===== src/rtl/lif_drv_pkg.sv =====
// Shared types and constants for the LIF neuron stream driver.
// Latency: n/a (declarations only).
// Backpressure: n/a.
package lif_drv_pkg;

    typedef enum logic [1:0] {
        ST_IDLE   = 2'd0,
        ST_LOAD_W = 2'd1,
        ST_LOAD_I = 2'd2,
        ST_RUN    = 2'd3
    } state_t;

    localparam int N_STAGES_DEF = 5;

    // Bytes per operand vector: the neuron takes 2**n_stages bits per vector.
    function automatic int bytes_for(input int n_stages);
        return (2 ** n_stages) / 8;
    endfunction

    localparam int BYTES = bytes_for(N_STAGES_DEF);

    // All-ones marker for "no spike seen"; modules slice the low RUN_W bits.
    localparam logic [31:0] NO_SPIKE = '1;

endpackage


===== src/rtl/lif_drv_serializer.sv =====
// Holds one operand vector and emits it a byte at a time, MSB byte first.
// Latency: byte_dat valid the cycle after load; each advance exposes the next byte.
// Backpressure: none; the owner steps it with advance once per byte cycle.
//
// Ports: load/vec capture a new vector (load wins over advance), advance
// shifts one byte out, byte_dat is the current byte (zero once drained),
// last flags that the current byte is the final one of the vector.
module lif_drv_serializer #(
    parameter int WIDTH = 32
) (
    input  logic             clk,
    input  logic             rst_n,
    input  logic             load,
    input  logic             advance,
    input  logic [WIDTH-1:0] vec,
    output logic [7:0]       byte_dat,
    output logic             last
);
    localparam int BYTES = WIDTH / 8;
    localparam int CW    = (BYTES > 1) ? $clog2(BYTES) : 1;

    logic [WIDTH-1:0] shreg;
    logic [CW-1:0]    idx;

    // Zero fill on shift means the port returns to 0 by itself after the
    // final byte, so the top byte can drive the neuron directly.
    always_ff @(posedge clk or negedge rst_n) begin
        if (!rst_n) begin
            shreg <= '0;
            idx   <= '0;
        end else if (load) begin
            shreg <= vec;
            idx   <= '0;
        end else if (advance) begin
            shreg <= shreg << 8;
            idx   <= idx + CW'(1);
        end
    end

    assign byte_dat = shreg[WIDTH-1 -: 8];
    assign last     = (idx == CW'(BYTES - 1));

endmodule


===== src/rtl/lif_stream_driver.sv =====
// Serialises weight/input vectors into the LIF neuron, then runs it and counts spikes.
// Latency: first byte one cycle after start; done one cycle after the last busy cycle.
// Backpressure: none; start is ignored while busy, operands are latched at start.
//
// Ports: start/load_weights/weights_i/inputs_i/run_cycles from the host;
// data_out/sel_weights/run_en drive the neuron load pins, spike_in is its
// spike output; busy/done/spike_count/first_spike report back to the host.
// Build option: LIF_DRV_STOP_ON_SPIKE_EN ends RUN at the first recorded spike.
module lif_stream_driver
    import lif_drv_pkg::*;
#(
    parameter int N_STAGES = 5,
    parameter int RUN_W    = 8
) (
    input  logic                    clk,
    input  logic                    rst_n,
    input  logic                    start,
    input  logic                    load_weights,
    input  logic [2**N_STAGES-1:0]  weights_i,
    input  logic [2**N_STAGES-1:0]  inputs_i,
    input  logic [RUN_W-1:0]        run_cycles,
    output logic [7:0]              data_out,
    output logic                    sel_weights,
    output logic                    run_en,
    input  logic                    spike_in,
    output logic                    busy,
    output logic                    done,
    output logic [RUN_W-1:0]        spike_count,
    output logic [RUN_W-1:0]        first_spike
);
    localparam int INPUTS = 2 ** N_STAGES;
    localparam logic [RUN_W-1:0] NO_SPIKE_W = NO_SPIKE[RUN_W-1:0];

`ifdef LIF_DRV_STOP_ON_SPIKE_EN
    localparam logic STOP_ON_SPIKE = 1'b1;
`else
    localparam logic STOP_ON_SPIKE = 1'b0;
`endif

    state_t            state, state_nxt;
    logic [INPUTS-1:0] inputs_q;
    logic [RUN_W-1:0]  run_q;
    logic [RUN_W-1:0]  run_cnt;
    logic              run_last;
    logic              accept;

    logic              ser_load, ser_adv, ser_last;
    logic [INPUTS-1:0] ser_vec;

    logic              sel_d, run_en_d, busy_d, done_d;

    assign accept   = (state == ST_IDLE) && start;
    assign run_last = (run_cnt == run_q - RUN_W'(1));

    // Weights go straight into the serializer at start; the input vector is
    // held here until the weight bytes have drained.
    lif_drv_serializer #(.WIDTH(INPUTS)) u_ser (
        .clk      (clk),
        .rst_n    (rst_n),
        .load     (ser_load),
        .advance  (ser_adv),
        .vec      (ser_vec),
        .byte_dat (data_out),
        .last     (ser_last)
    );

    always_comb begin
        ser_load = accept || ((state == ST_LOAD_W) && ser_last);
        ser_vec  = inputs_q;
        if (state == ST_IDLE)
            ser_vec = load_weights ? weights_i : inputs_i;
        ser_adv  = ((state == ST_LOAD_W) || (state == ST_LOAD_I)) && !ser_load;
    end

    // State register
    always_ff @(posedge clk or negedge rst_n) begin
        if (!rst_n) state <= ST_IDLE;
        else        state <= state_nxt;
    end

    // Next-state logic
    always_comb begin
        state_nxt = state;
        case (state)
            ST_IDLE:   if (start) state_nxt = load_weights ? ST_LOAD_W : ST_LOAD_I;
            ST_LOAD_W: if (ser_last) state_nxt = ST_LOAD_I;
            ST_LOAD_I: if (ser_last) state_nxt = (run_q != '0) ? ST_RUN : ST_IDLE;
            ST_RUN:    if (run_last || (STOP_ON_SPIKE && spike_in)) state_nxt = ST_IDLE;
            default:   state_nxt = ST_IDLE;
        endcase
    end

    // Output logic, decoded from the next state so the pins are registered.
    always_comb begin
        sel_d    = (state_nxt == ST_LOAD_W);
        run_en_d = !((state_nxt == ST_LOAD_W) || (state_nxt == ST_LOAD_I));
        busy_d   = (state_nxt != ST_IDLE);
        done_d   = (state != ST_IDLE) && (state_nxt == ST_IDLE);
    end

    // first_spike doubles as the "seen" flag: run indices never reach all-ones.
    always_ff @(posedge clk or negedge rst_n) begin
        if (!rst_n) begin
            sel_weights <= 1'b0;
            run_en      <= 1'b1;
            busy        <= 1'b0;
            done        <= 1'b0;
            spike_count <= '0;
            first_spike <= NO_SPIKE_W;
            inputs_q    <= '0;
            run_q       <= '0;
            run_cnt     <= '0;
        end else begin
            sel_weights <= sel_d;
            run_en      <= run_en_d;
            busy        <= busy_d;
            done        <= done_d;
            if (accept) begin
                inputs_q    <= inputs_i;
                run_q       <= run_cycles;
                run_cnt     <= '0;
                spike_count <= '0;
                first_spike <= NO_SPIKE_W;
            end else if (state == ST_RUN) begin
                run_cnt <= run_cnt + RUN_W'(1);
                if (spike_in) begin
                    spike_count <= spike_count + RUN_W'(1);
                    if (first_spike == NO_SPIKE_W)
                        first_spike <= run_cnt;
                end
            end
        end
    end

endmodule


===== config.mk =====
export PLATFORM = ihp-sg13g2
export DESIGN_NAME = lif_stream_driver
export DESIGN_NICKNAME = d
export VERILOG_FILES = /design/src/rtl/lif_drv_pkg.sv /design/src/rtl/lif_drv_serializer.sv /design/src/rtl/lif_stream_driver.sv
export SDC_FILE = /design/constraint.sdc
export NUM_CORES = 1
export LEC_CHECK = 0
export ABC_AREA = 1
export ABC_CLOCK_PERIOD_IN_PS = 1840
export BUFFER_PORTS_ARGS = -buffer_cell sg13g2_buf_2
export CORE_AREA = 18 18 200 203
export CTS_CLUSTER_SIZE = 6
export DETAILED_ROUTE_END_ITERATION = 8
export DIE_AREA = 0 0 218 221
export GPL_ROUTABILITY_DRIVEN = 1
export HOLD_SLACK_MARGIN = 0.15
export MAX_ROUTING_LAYER = Metal4
export SLEW_MARGIN = 25
export SYNTH_ARGS = -nofsm -noshare
export SYNTH_HDL_FRONTEND = slang
export SYNTH_SLANG_ARGS = --single-unit

===== constraint.sdc =====
create_clock -name clk -period 1.84 [get_ports clk]
set_input_delay 0.276 -clock clk [delete_from_list [all_inputs] [get_ports clk]]
set_output_delay 0.276 -clock clk [all_outputs]
set_load 0.02 [all_outputs]

# Word-level counts from Yosys, hierarchy flattened
# Cells that the tools add are included.
dict set report totals {
  input_bits 77
  wordCells 66
  ff_bits 104
  out_inout_bits 28
}
dict set report classes {
  mux 22
  n_reduce_logical 20
  eq_ne 8
  addsub 4
}
# operator n
set op_table {}
lappend op_table {{$mux 32} 4}
lappend op_table {{$mux 8} 9}
lappend op_table {{$add 8x1->8 const B} 2}
lappend op_table {{$mux 2} 8}
lappend op_table {{$reduce_bool 2->1} 6}
lappend op_table {{$eq 2x2->1 const B} 4}
lappend op_table {{$eq 8x8->1} 1}
lappend op_table {{$eq 8x8->1 const B} 1}
lappend op_table {{$pmux 2 s4} 1}
lappend op_table {{$reduce_bool 8->1} 1}
lappend op_table {{$sub 8x1->8 const B} 1}
lappend op_table {{$eq 2x1->1 const B} 2}
lappend op_table {{$logic_and 1x1->1} 4}
lappend op_table {{$logic_not 2->1} 2}
lappend op_table {{$logic_or 1x1->1} 3}
lappend op_table {{$reduce_and 3->1} 1}
lappend op_table {{$add 2x1->2 const B} 1}
lappend op_table {{$logic_not 1->1} 2}
lappend op_table {{$reduce_and 2->1} 1}

# Depth between registers and ports, before layout
# Gate-level depths: netlist (run 1).
dict set report depth {
  ltp_word 7
  depth_mapped 14
  ltp_nobuf 14
}

# Cells and area by module
# A second synthesis (run 1) with hierarchy kept.
dict set report hier_totals {
  cells_unflattened 669
  area_unflattened_um2 9763.9
}
# module area_each_um2 seq_area_each_um2 n_inst cells_each
set by_module_without_submodules {}
lappend by_module_without_submodules {lif_stream_driver 6819.1 3429.2 1 485}
lappend by_module_without_submodules {lif_drv_serializer 2944.8 1665.6 1 184}

# Worst setup path after synthesis (run 1)
# No wires, ideal clock.
dict set report synth_path {
  path_type {register to register}
  start {reg run_q[1]}
  end {reg done}
  path_stages_with_launch 13
  path_buffers 0
  path_slack_ps 683
  arrival_ps 1036
  setup_ps 121
  required_ps 1719
  period_less_slack_ps 1157
  path_cell_list {dfrbpq_1 > nor2_2 > nand3_1 > nand2_1 > nand2_1 > xnor2_1 > nor2_2 > nand2_1 > nor2_2 > nand2_2 > nand2_2 > nand3_1 > nor2b_2}
}
dict set report synth_between {
  elab_chain_cells 6
  elab_cells_between_ends 9
  classes_between {1 x add/sub; 1 x eq/ne; 4 x mux; 3 x reduce/logical}
}
# element line
set synth_rtl {}
lappend synth_rtl {{start: declaration} lif_stream_driver.sv:42} ;# logic [RUN_W-1:0] run_q;
lappend synth_rtl {{start signal: assignment} lif_stream_driver.sv:120} ;# run_q <= run_cycles;
lappend synth_rtl {{$sub 8x1->8 or $reduce_bool 8->1 (tied branches)} {lif_stream_driver.sv:53, lif_stream_driver.sv:87}}
lappend synth_rtl {{$eq 8x8->1 or $mux 2 (tied branches)} {lif_stream_driver.sv:53, lif_stream_driver.sv:87}}
lappend synth_rtl {{$mux 2, on equally long branches} {lif_stream_driver.sv:88, lif_stream_driver.sv:87}}
lappend synth_rtl {{$pmux 2 s4 (*)} lif_stream_driver.sv:84} ;# case (state)
lappend synth_rtl {{$logic_not 2->1 (*)} lif_stream_driver.sv:98} ;# done_d = (state != ST_IDLE) && (state_nxt == ST_IDLE);
lappend synth_rtl {{$logic_and 1x1->1 (*)} lif_stream_driver.sv:98}
lappend synth_rtl {{net done_d} lif_stream_driver.sv:50} ;# logic sel_d, run_en_d, busy_d, done_d;
lappend synth_rtl {{end signal: assignment} lif_stream_driver.sv:117} ;# done <= done_d;
lappend synth_rtl {{end: declaration} lif_stream_driver.sv:27} ;# output logic done,
# Mark *: on every way through the listed nets, which the timed path passes. The rest lies on a longest branch.
# A chain may end at the register's enable or synchronous reset.

# Worst setup path after layout (run 1)
dict set report layout_path {
  start {reg state[0]}
  end {reg u_ser.shreg[22]}
}
dict set report layout_between {
  elab_chain_cells 6
  elab_cells_between_ends 12
  classes_between {2 x eq/ne; 2 x mux; 8 x reduce/logical}
}
# element line
set layout_rtl {}
lappend layout_rtl {{start: declaration} lif_stream_driver.sv:40} ;# state_t state, state_nxt;
lappend layout_rtl {{start signal: assignment} lif_stream_driver.sv:78} ;# else state <= state_nxt;
lappend layout_rtl {{$eq 2x1->1 or $logic_not 2->1 (tied branches)} --}
lappend layout_rtl {{$logic_and 1x1->1, on equally long branches} {lif_stream_driver.sv:68, lif_stream_driver.sv:52}}
lappend layout_rtl {{$logic_or 1x1->1} lif_stream_driver.sv:68} ;# ser_load = accept || ((state == ST_LOAD_W) && ser_last);
lappend layout_rtl {{$logic_not 1->1} lif_stream_driver.sv:72} ;# ser_adv = ((state == ST_LOAD_W) || (state == ST_LOAD_I)) && !ser_load;
lappend layout_rtl {{$logic_and 1x1->1} lif_stream_driver.sv:72}
lappend layout_rtl {{$reduce_bool 2->1 (no source line)} --}
lappend layout_rtl {{end signal: assignment} lif_drv_serializer.sv:32} ;# shreg <= vec;
lappend layout_rtl {{end signal: assignment} lif_drv_serializer.sv:35} ;# shreg <= shreg << 8;
lappend layout_rtl {{end: declaration} lif_drv_serializer.sv:22} ;# logic [WIDTH-1:0] shreg;
# Parallel ways exist; a longest one is shown, timed or not.

==> results.sh, run 1 <==
export IMPL_grt_pass1_vias=4691
export IMPL_cts_tree="built"
export IMPL_tns_ns=0
export IMPL_crit_fanout=8
export IMPL_cts_buffers=17
export IMPL_synth_seq_cells=104
export IMPL_relSlewSlack=0.895
export IMPL_syn_area_mm2=0.00978
export IMPL_dr_max_layer_used="Metal4"
export IMPL_rows=48
export IMPL_cts_root_buf="buf_8"
export IMPL_p_leak_nw=1380
export IMPL_grt_use_total=0.0800
export IMPL_totalWireLength_um=20400
export IMPL_drcViolationCount=0
export IMPL_slowest_stage="dfrbpq_1"
export IMPL_whs_ns=0.169
export IMPL_antenna_found_initial=0
export IMPL_metal4_wirelength_um=403
export IMPL_hold_path_class="in2reg"
export IMPL_violations="max-fanout violations"
export IMPL_setup_viol=0
export IMPL_clock_latency_ns=0.30
export IMPL_rrSetupSlack_ns=0.44
export IMPL_reg2reg_depth=9
export IMPL_io_buffers=104
export IMPL_layout_common_cells="buf_2, dfrbpq_1, nand2_1"
export IMPL_finalCriticalPeriod_ns=1.40
export IMPL_yosys_warnings=1
export IMPL_power_density_mw_per_mm2=461
export IMPL_slew_viol_final=0
export IMPL_die_w_um=218
export IMPL_drive_gt1_frac=0.189
export IMPL_cp_startpoint="state[0]"
export IMPL_cts_sinks=104
export IMPL_fin_util=0.362
export IMPL_cts_clk_slew_worst_paths_ns=0.03
export IMPL_die_y_um=221
export IMPL_reg2reg_to="u_ser.shreg[22]"
export IMPL_path_cells="nor2_1, buf_1, inv_1, buf_1, buf_1, a21oi_1, a22oi_1, a21oi_1, mux2_1"
export IMPL_gp_congestion=0.624
export IMPL_cp_arrival_ns=1.58
export IMPL_nets=877
export IMPL_pin_count=105
export IMPL_coreArea_mm2=0.0329
export IMPL_ir_drop_mv=9.26
export IMPL_tapCellCount=0
export IMPL_ant_nets=0
export IMPL_drt_iter0_drc=194
export IMPL_max_freq_ghz=0.712
export IMPL_ys_seq_area_frac=0.521
export IMPL_cts_path_max_buffers=2
export IMPL_max_stage_delay_ns=0.21
export IMPL_dieArea_mm2=0.0482
export IMPL_avgSynthCellArea_um2=15.4
export IMPL_worst_pin_slew_ns=0.263
export IMPL_status="complete, but fails checks"
export IMPL_wl_metal2_um=10700
export IMPL_final_common_cell="buf_2"
export IMPL_clock_skew_ns=0.00785
export IMPL_diodes=0
export IMPL_cts_max_level=4
export IMPL_start_util=0.297
export IMPL_r2r_start="state[0]"
export IMPL_finalCritPeriodShare=0.763
export IMPL_vias=4533
export IMPL_worstPathRequired_ns=2.02
export IMPL_yosysUniqueCellTypes=29
export IMPL_crit_end="u_ser.shreg[22]"
export IMPL_vias_per_cell=5.62
export IMPL_drv_cap=0
export IMPL_syn2layout_area_growth_pct=22.0
export IMPL_grt_overflow=0
export IMPL_cp_end_kind="flip-flop"
export IMPL_rsz0062_at_grt="false"
export IMPL_synth_fp_nets=711
export IMPL_path_class="reg2reg"
export IMPL_drv_fanout=1
export IMPL_grt_pass1_wl_um=31300
export IMPL_grt_max_degree=17
export IMPL_wire_per_inst_um=25.3
export IMPL_synthCells=634
export IMPL_final_hold_violation_count=0
export IMPL_metal3WireLength_um=9280
export IMPL_drt_first_pass_iters=4
export IMPL_crit_top_cell="buf_1"
export IMPL_dp_hpwl_um=16400
export IMPL_worstSetupStartpointType="flip-flop"
==> critical path: cells and delay by family (launching register included) <==
kind	cells	cell delay, ns
muxes	1	0.12
AOI/OAI and AO/OA	3	0.23
DFF	1	0.21
buffers and inverters	4	0.66
and+or+nand+nor	1	0.07
==> per-stage QoR <==
stage,instance area [um^2],worst slack (ns),power (mW),cells
2_1_floorplan,9780,0.683,3.35,634
3_3_place_gp,10900,0.448,3.54,767
3_5_place_dp,10900,0.435,3.55,767
4_1_cts,11900,0.462,5.56,804
5_1_grt,11900,0.296,5.67,806
6_report,11900,0.436,5.51,806
==> worst min path at each step <==
stage / start / endpoint / slack, ns / cells past startpoint
2_1_floorplan: u_ser.shreg[8] / u_ser.shreg[8] / 0.27 / 2
3_3_place_gp: inputs_q[7] / inputs_q[7] / 0.28 / 2
3_5_place_dp: u_ser.shreg[0] / u_ser.shreg[0] / 0.28 / 2
4_1_cts: inputs_i[19] / inputs_q[19] / 0.15 / 3
5_1_grt: inputs_i[11] / inputs_q[11] / 0.15 / 3
6_report: inputs_i[5] / inputs_q[5] / 0.17 / 3
==> registers in the layout (all words and copies together) (netlist names) <==
name         cells
done             1
state            2
u_ser.shreg     32
u_ser.idx        2
spike_count      8
sel_weights      1
run_en           1
busy             1
inputs_q        32
first_spike      8
run_q            8
run_cnt          8
==> cells by family (layout without fill, tap and decap cells) <==
group,after synthesis,count (layout),share of synthesized area
buffers and inverters,120,292,0.0811
AOI/OAI and AO/OA,168,168,0.165
DFF,104,104,0.521
xor gates and xnor gates,5,5,0.00742
muxes,25,25,0.0464
and+or+nand+nor,212,212,0.179
==> area by class of cell <==
| cell class | instances | area, um^2 |
|---|---|---|
| fillers | 2114 | 21000 |
| flip-flops and latches | 104 | 5090 |
| multi-input cells | 410 | 3890 |
| repair buffers | 188 | 1710 |
| clock buffers | 17 | 749 |
| inverters | 79 | 448 |
| clock inverters | 8 | 43.5 |
==> per-layer routing <==
metal   global-route usage  vias up
Metal1                   -     2494
Metal2               0.142     1984
Metal3              0.0937       55
Metal4                   0        0
Metal5                   -        -
==> Yosys cell counts (all sizes together) <==
| library cell | instances | area share |
|---|---|---|
| a21o | 10 | 0.013 |
| a21oi | 71 | 0.066 |
| a221oi | 1 | 0.0015 |
| a22oi | 26 | 0.029 |
| buf | 41 | 0.035 |
| dfrbpq | 104 | 0.52 |
| inv | 79 | 0.046 |
| mux2 | 25 | 0.046 |
| nand2 | 100 | 0.078 |
| nand2b | 28 | 0.028 |
| nand3 | 9 | 0.0084 |
| nand4 | 3 | 0.0033 |
| nor2 | 55 | 0.043 |
| nor2b | 5 | 0.0054 |
| nor3 | 11 | 0.010 |
| nor4 | 1 | 0.0022 |
| o21ai | 60 | 0.056 |
| xnor2 | 4 | 0.0059 |
| xor2 | 1 | 0.0015 |
==> report_power, final <==
part / switching, mW / total [mW] / internal, mW
combinational: 0.191 / 0.362 / 0.171
sequential: 0.0475 / 3.17 / 3.12
clock: 0.660 / 1.97 / 1.31
total: 0.898 / 5.51 / 4.61
==> timing repair <==
action                                 4_1_cts  5_1_grt
resized for setup                            0        0
endpoints found under the hold margin       12        2
hold buffers                                12        2
setup buffers                                0        0
(Power assumes the default switching activity.)
==> run 2, diff against run 1 <==
--- a/config.mk
+++ b/config.mk
@@ -5,13 +5,13 @@
 export SDC_FILE = /design/constraint.sdc
 export NUM_CORES = 1
 export LEC_CHECK = 0
-export ABC_AREA = 1
-export ABC_CLOCK_PERIOD_IN_PS = 1840
+export ABC_AREA = 0
+export ABC_CLOCK_PERIOD_IN_PS = 1400
 export BUFFER_PORTS_ARGS = -buffer_cell sg13g2_buf_2
-export CORE_AREA = 18 18 200 203
+export CORE_AREA = 18 18 202 205
 export CTS_CLUSTER_SIZE = 6
 export DETAILED_ROUTE_END_ITERATION = 8
-export DIE_AREA = 0 0 218 221
+export DIE_AREA = 0 0 220 223
 export GPL_ROUTABILITY_DRIVEN = 1
 export HOLD_SLACK_MARGIN = 0.15
 export MAX_ROUTING_LAYER = Metal4
==> constraint.sdc (replaced) <==
create_clock -name clk -period 1.4 [get_ports clk]
set_input_delay 0.21 -clock clk [delete_from_list [all_inputs] [get_ports clk]]
set_output_delay 0.21 -clock clk [all_outputs]
set_load 0.02 [all_outputs]
==> run 2 against run 1 <==
- critical path type unchanged
- setup slack worse by 0.32 ns
- hold slack better by 0.0024 ns
- via count fell by 1.8%
- combinational power rose to 8.7 times the previous value
- largest cell class unchanged
- clock skew increased by 0.00075 ns
- the run still ends with max-fanout violations unresolved
- critical path depth fell by 3
==> results.sh, run 2 <==
export IMPL_ir_drop_mv=11.7
export IMPL_top_usage_layer="Metal2"
export IMPL_die_y_um=223
export IMPL_ys_flop_type="dfrbpq_1"
export IMPL_clock_latency_ns=0.30
export IMPL_worst_pin_slew_ns=0.224
export IMPL_wire_per_inst_um=26.6
export IMPL_tapCellCount=0
export IMPL_cts_sinks=104
export IMPL_yosys_top_cells_count="dfrbpq_1, nor2_1, mux2_1"
export IMPL_finalCriticalPeriod_ns=1.29
export IMPL_io_buffers=104
export IMPL_antenna_found_initial=0
export IMPL_path_class="reg2reg"
export IMPL_cts_max_level=4
export IMPL_dp_hpwl_um=16600
export IMPL_relSlewSlack=0.911
export IMPL_yosys_area_share_simple=0.183
export IMPL_cp_arrival_ns=1.46
export IMPL_postLayoutCellArea_mm2=0.0126
export IMPL_status="complete, but fails checks"
export IMPL_start_util=0.294
export IMPL_grt_max_degree=17
export IMPL_drv_fanout=1
export IMPL_cts_root_buf="buf_8"
export IMPL_cts_buffers=17
export IMPL_grt_pass1_wl_um=31900
export IMPL_slowest_stage="or4_1"
export IMPL_path_cells="or4_1, nor4_1, xnor2_1, or4_1, o21ai_1, nand3b_1"
export IMPL_yosys_area_share_xor_xnor=0.0262
export IMPL_vias=4450
export IMPL_diodes=0
export IMPL_crit_fanout=5
export IMPL_p_leak_nw=1420
export IMPL_avgSynthCellArea_um2=17.4
export IMPL_drive_gt1_frac=0.196
export IMPL_synth_top_cell_area_share=0.510
export IMPL_drv_cap=0
export IMPL_post_place_cells=714
export IMPL_synth_fp_nets=650
export IMPL_tns_ns=0
export IMPL_ant_nets=0
export IMPL_drcViolationCount=0
export IMPL_finalCritPeriodShare=0.920
export IMPL_synthMuxAreaShare=0.120
export IMPL_pin_count=105
export IMPL_placed_area_mm2=0.0111
export IMPL_slew_viol_final=0
export IMPL_synth_compound_area_frac=0.0921
export IMPL_yosys_area_top_type="dfrbpq_1"
export IMPL_synth_comb_area_leader="simple AND/OR/NAND/NOR gates"
export IMPL_drt_iter0_drc=154
export IMPL_grt_overflow=0
export IMPL_use_metal2=0.135
export IMPL_final_cells=779
export IMPL_die_w_um=220
export IMPL_max_freq_ghz=0.776
export IMPL_reg_top3="inputs_q (32), u_ser.shreg (32)"
export IMPL_synth_seq_cells=104
export IMPL_yosys_warnings=1
export IMPL_totalWireLength_um=20700
export IMPL_whs_ns=0.171
export IMPL_setup_viol=0
export IMPL_cts_clk_slew_worst_paths_ns=0.03
export IMPL_yosysUniqueCellTypes=34
export IMPL_rows=49
export IMPL_dieArea_mm2=0.0491
export IMPL_syn2layout_area_growth_pct=25.8
export IMPL_coreArea_mm2=0.0340
export IMPL_use_metal4=0
export IMPL_synthCells=573
export IMPL_crit_top_cell="or4_1"
export IMPL_cts_tree="built"
export IMPL_grt_use_total=0.0793
export IMPL_cts_path_max_buffers=2
export IMPL_postCtsSetupBuffers=0
export IMPL_hold_path_class="in2async"
export IMPL_cp_end_kind="flip-flop"
export IMPL_rsz0062_at_grt="false"
export IMPL_gp_congestion=0.624
export IMPL_use_metal3=0.0975
export IMPL_max_stage_delay_ns=0.26
export IMPL_vias_per_cell=5.71
export IMPL_syn_area_mm2=0.00998
export IMPL_grt_pass1_vias=4944
export IMPL_violations="max-fanout violations"
export IMPL_final_hold_violation_count=0
export IMPL_ys_seq_area_frac=0.510
export IMPL_power_density_mw_per_mm2=953
export IMPL_synth_area_leaders="dfrbpq_1, mux2_1, o21ai_1"
export IMPL_nets=850
export IMPL_worstPathRequired_ns=1.57
export IMPL_worstSetupStartpointType="flip-flop"
export IMPL_drt_first_pass_iters=4
export IMPL_layout_common_cells="buf_2, dfrbpq_1, nor2_1"
export IMPL_fillers=2146
export IMPL_synth_most_common_cell="dfrbpq_1"
export IMPL_final_common_cell="buf_2"
export IMPL_clock_skew_ns=0.00861
run 2: area by class of cell:
type                    count  area, um^2  area share
flip-flops and latches    104        5090       0.406
clock buffers              17         749      0.0596
repair buffers            232        2380       0.189
clock inverters             8        43.5     0.00347
inverters                  17        92.5     0.00737
multi-input cells         401        4210       0.335
run 2: worst max-delay path: cells and delay by family, from the launching register on:
family	cells	cell delay, ns
AOI/OAI and AO/OA	1	0.16
xor gates and xnor gates	1	0.09
DFF	1	0.20
and+or+nand+nor	4	0.72
run 2: where the power goes:
part | total, mW | internal [mW] | switching [mW]
Sequential | 6.22 | 5.69 | 0.526
Clock | 2.60 | 1.73 | 0.875
Combinational | 3.16 | 1.52 | 1.63
Total | 12.0 | 8.94 | 3.04
run 2: cells by family (layout without fill, tap and decap cells):
family | after synthesis | count (layout)
AND/OR/NAND/NOR | 219 | 219
flip-flops | 104 | 104
AO/OA/AOI/OAI | 98 | 98
buffers and inverters | 68 | 274
multiplexers | 66 | 66
XOR/XNOR | 18 | 18
run 2: stage by stage:
| stage | worst slack [ns] | util | power (mW) |
|---|---|---|---|
| after global routing | 0.0213 | 0.370 | 12.6 |
| after CTS | 0.0345 | 0.370 | 12.1 |
| after floorplan | 0.182 | - | 8.51 |
| final | 0.112 | 0.370 | 12.0 |
| after global placement | 0.0832 | 0.327 | 9.33 |
| after detailed placement | 0.0545 | 0.327 | 9.38 |
run 2: final timing paths:
kind	cells past startpoint	start	slack (ns)	to
setup / recovery	6	run_q[1]	0.11	busy
max in group asynchronous	3	rst_n	0.77	inputs_q[9]
hold / removal	1	rst_n	0.17	u_ser.shreg[7]
hold reg to reg	2	u_ser.shreg[27]	0.28	u_ser.shreg[27]
min in group clk	3	start	0.18	sel_weights
setup reg to reg	6	run_q[1]	0.11	busy
run 2: repair_timing:
action,in CTS,in global routing
resized for setup,0,3
hold buffers,40,0
endpoints found under the hold margin,40,0
endpoints found under the setup margin,0,6
run 2: routing by layer:
layer | routed length [um] | vias to the layer above
Metal2 | 10600 | 1994
Metal3 | 10000 | 28
Metal4 | 136 | 0
Metal5 | 0 | -
Metal1 | - | 2428
==> run 3, diff against run 2 <==
--- a/config.mk
+++ b/config.mk
@@ -9,6 +9,7 @@
 export ABC_CLOCK_PERIOD_IN_PS = 1400
 export BUFFER_PORTS_ARGS = -buffer_cell sg13g2_buf_2
 export CORE_AREA = 18 18 202 205
+export CTS_BUF_LIST = sg13g2_buf_4
 export CTS_CLUSTER_SIZE = 6
 export DETAILED_ROUTE_END_ITERATION = 8
 export DIE_AREA = 0 0 220 223
==> run 3 against run 2 <==
- via count hardly changed
- highest routed layer unchanged
- global-route usage about the same
- critical path type unchanged
- count of clock-buffer cells in the layout stayed put
- utilization down 1.4 points
- total power down 13%
- clock power decreased by 57%
- sequential cell count unchanged
- cell count grew 0.26%
- fmax fell by 0.33%
- non-clock buffer count rose by 2
- the flow still finishes with violations (max-fanout violations)
- critical path depth did not move
==> results.sh, run 3 (synthesis results as in run 2) <==
export IMPL_status="complete, but fails checks"
export IMPL_vias=4449
export IMPL_io_buffers=104
export IMPL_hold_path_class="in2reg"
export IMPL_die_y_um=223
export IMPL_diodes=0
export IMPL_final_hold_violation_count=0
export IMPL_gp_congestion=0.624
export IMPL_finalCritPeriodShare=0.923
export IMPL_syn2layout_area_growth_pct=21.1
export IMPL_crit_fanout=5
export IMPL_cts_path_max_buffers=2
export IMPL_worst_pin_slew_ns=0.226
export IMPL_antenna_found_initial=0
export IMPL_postCtsSetupBuffers=0
export IMPL_relSlewSlack=0.910
export IMPL_reg_top3="inputs_q (32), u_ser.shreg (32)"
export IMPL_crit_end="busy"
export IMPL_tns_ns=0
export IMPL_vias_per_cell=5.70
export IMPL_worstSetupStartpointType="flip-flop"
export IMPL_path_class="reg2reg"
export IMPL_whs_ns=0.195
export IMPL_rrSetupSlack_ns=0.11
export IMPL_use_metal2=0.134
export IMPL_r2r_start="run_q[1]"
export IMPL_dp_hpwl_um=16600
export IMPL_reg2reg_depth=6
export IMPL_reg2reg_to="busy"
export IMPL_drive_gt1_frac=0.196
export IMPL_layout_common_cells="buf_2, dfrbpq_1, nor2_1"
export IMPL_clock_latency_ns=0.31
export IMPL_slew_viol_final=0
export IMPL_use_metal3=0.0982
export IMPL_dieArea_mm2=0.0491
export IMPL_cts_clk_slew_worst_paths_ns=0.05
export IMPL_drt_first_pass_iters=4
export IMPL_rsz0062_at_grt="false"
export IMPL_drv_cap=0
export IMPL_top_usage_layer="Metal2"
export IMPL_cts_buffers=17
export IMPL_drv_fanout=1
export IMPL_cp_startpoint="run_q[1]"
export IMPL_drcViolationCount=0
export IMPL_cts_tree="built"
export IMPL_cts_root_buf="buf_4"
export IMPL_drt_iter0_drc=132
export IMPL_pin_count=105
export IMPL_cp_end_kind="flip-flop"
export IMPL_grt_max_degree=17
export IMPL_rows=49
export IMPL_nets=852
export IMPL_wire_per_inst_um=26.5
export IMPL_tapCellCount=0
export IMPL_cp_arrival_ns=1.48
export IMPL_finalCriticalPeriod_ns=1.29
export IMPL_clock_skew_ns=0.00650
export IMPL_ir_drop_mv=17.6
export IMPL_grt_overflow=0
export IMPL_power_mw=10.5
export IMPL_cts_max_level=4
export IMPL_grt_pass1_vias=4946
export IMPL_p_leak_nw=1430
export IMPL_totalWireLength_um=20700
export IMPL_cts_sinks=104
export IMPL_start_util=0.294
export IMPL_die_w_um=220
export IMPL_worstPathRequired_ns=1.59
export IMPL_final_common_cell="buf_2"
export IMPL_violations="max-fanout violations"
export IMPL_fin_ws_ns=0.108
export IMPL_grt_pass1_wl_um=31800
export IMPL_coreArea_mm2=0.0340
export IMPL_place_ws_ns=0.0545
export IMPL_max_freq_ghz=0.774
export IMPL_use_metal4=0
export IMPL_grt_use_total=0.0793
export IMPL_fin_util=0.356
export IMPL_ant_nets=0
export IMPL_power_density_mw_per_mm2=865
export IMPL_setup_viol=0
-- run 3: cell count changes in the layout (fill, tap and decap cells not counted), sizes merged --
| cell | previous run | this run |
|---|---|---|
| dlygate4sd3 | 40 | 42 |
-- run 3: area by class of cell --
| type | instances | area [um^2] |
|---|---|---|
| fillers | 2187 | 21900 |
| inverters | 17 | 92.5 |
| repair buffers | 234 | 2410 |
| flip-flops and latches | 104 | 5090 |
| multi-input cells | 401 | 4210 |
| clock buffers | 17 | 247 |
| clock inverters | 8 | 43.5 |
-- run 3: power by group --
part | switching (mW) | total, mW | internal [mW]
registers | 0.527 | 6.19 | 5.67
clock network | 0.655 | 1.12 | 0.462
logic | 1.63 | 3.15 | 1.52
-- run 3: repair_timing --
item | CTS | global route
endpoints found under the setup margin | 0 | 7
gates resized for setup | 0 | 3
hold buffers | 42 | 0
endpoints found under the hold margin | 43 | 0
-- run 3: metal layers --
layer,up-vias,routed length (um)
Metal1,2428,-
Metal2,2007,10700
Metal3,14,10000
Metal4,0,31
Metal5,-,0
-- run 3: worst min path at each step --
stage / start / end / slack [ns] / cells past startpoint
6_report: spike_in / spike_count[0] / 0.19 / 4
5_1_grt: spike_in / spike_count[0] / 0.17 / 4
4_1_cts: spike_in / spike_count[0] / 0.17 / 4
3_5_place_dp: u_ser.shreg[27] / u_ser.shreg[27] / 0.28 / 2
3_3_place_gp: u_ser.shreg[28] / u_ser.shreg[28] / 0.27 / 2
2_1_floorplan: u_ser.shreg[24] / u_ser.shreg[24] / 0.26 / 2
-- run 3: worst max-delay path, cell delays in order, from the launching register on --
cell and delay (ns):
dfrbpq_1 0.21, or4_1 0.26, nor4_1 0.15, xnor2_1 0.09
or4_1 0.21, o21ai_1 0.16, nand3b_1 0.10
-- run 3: stage by stage --
step | instances | instance area, um^2
floorplan | 573 | 9980
global placement | 714 | 11100
detailed placement | 714 | 11100
CTS | 781 | 12100
global route | 781 | 12100
finish | 781 | 12100
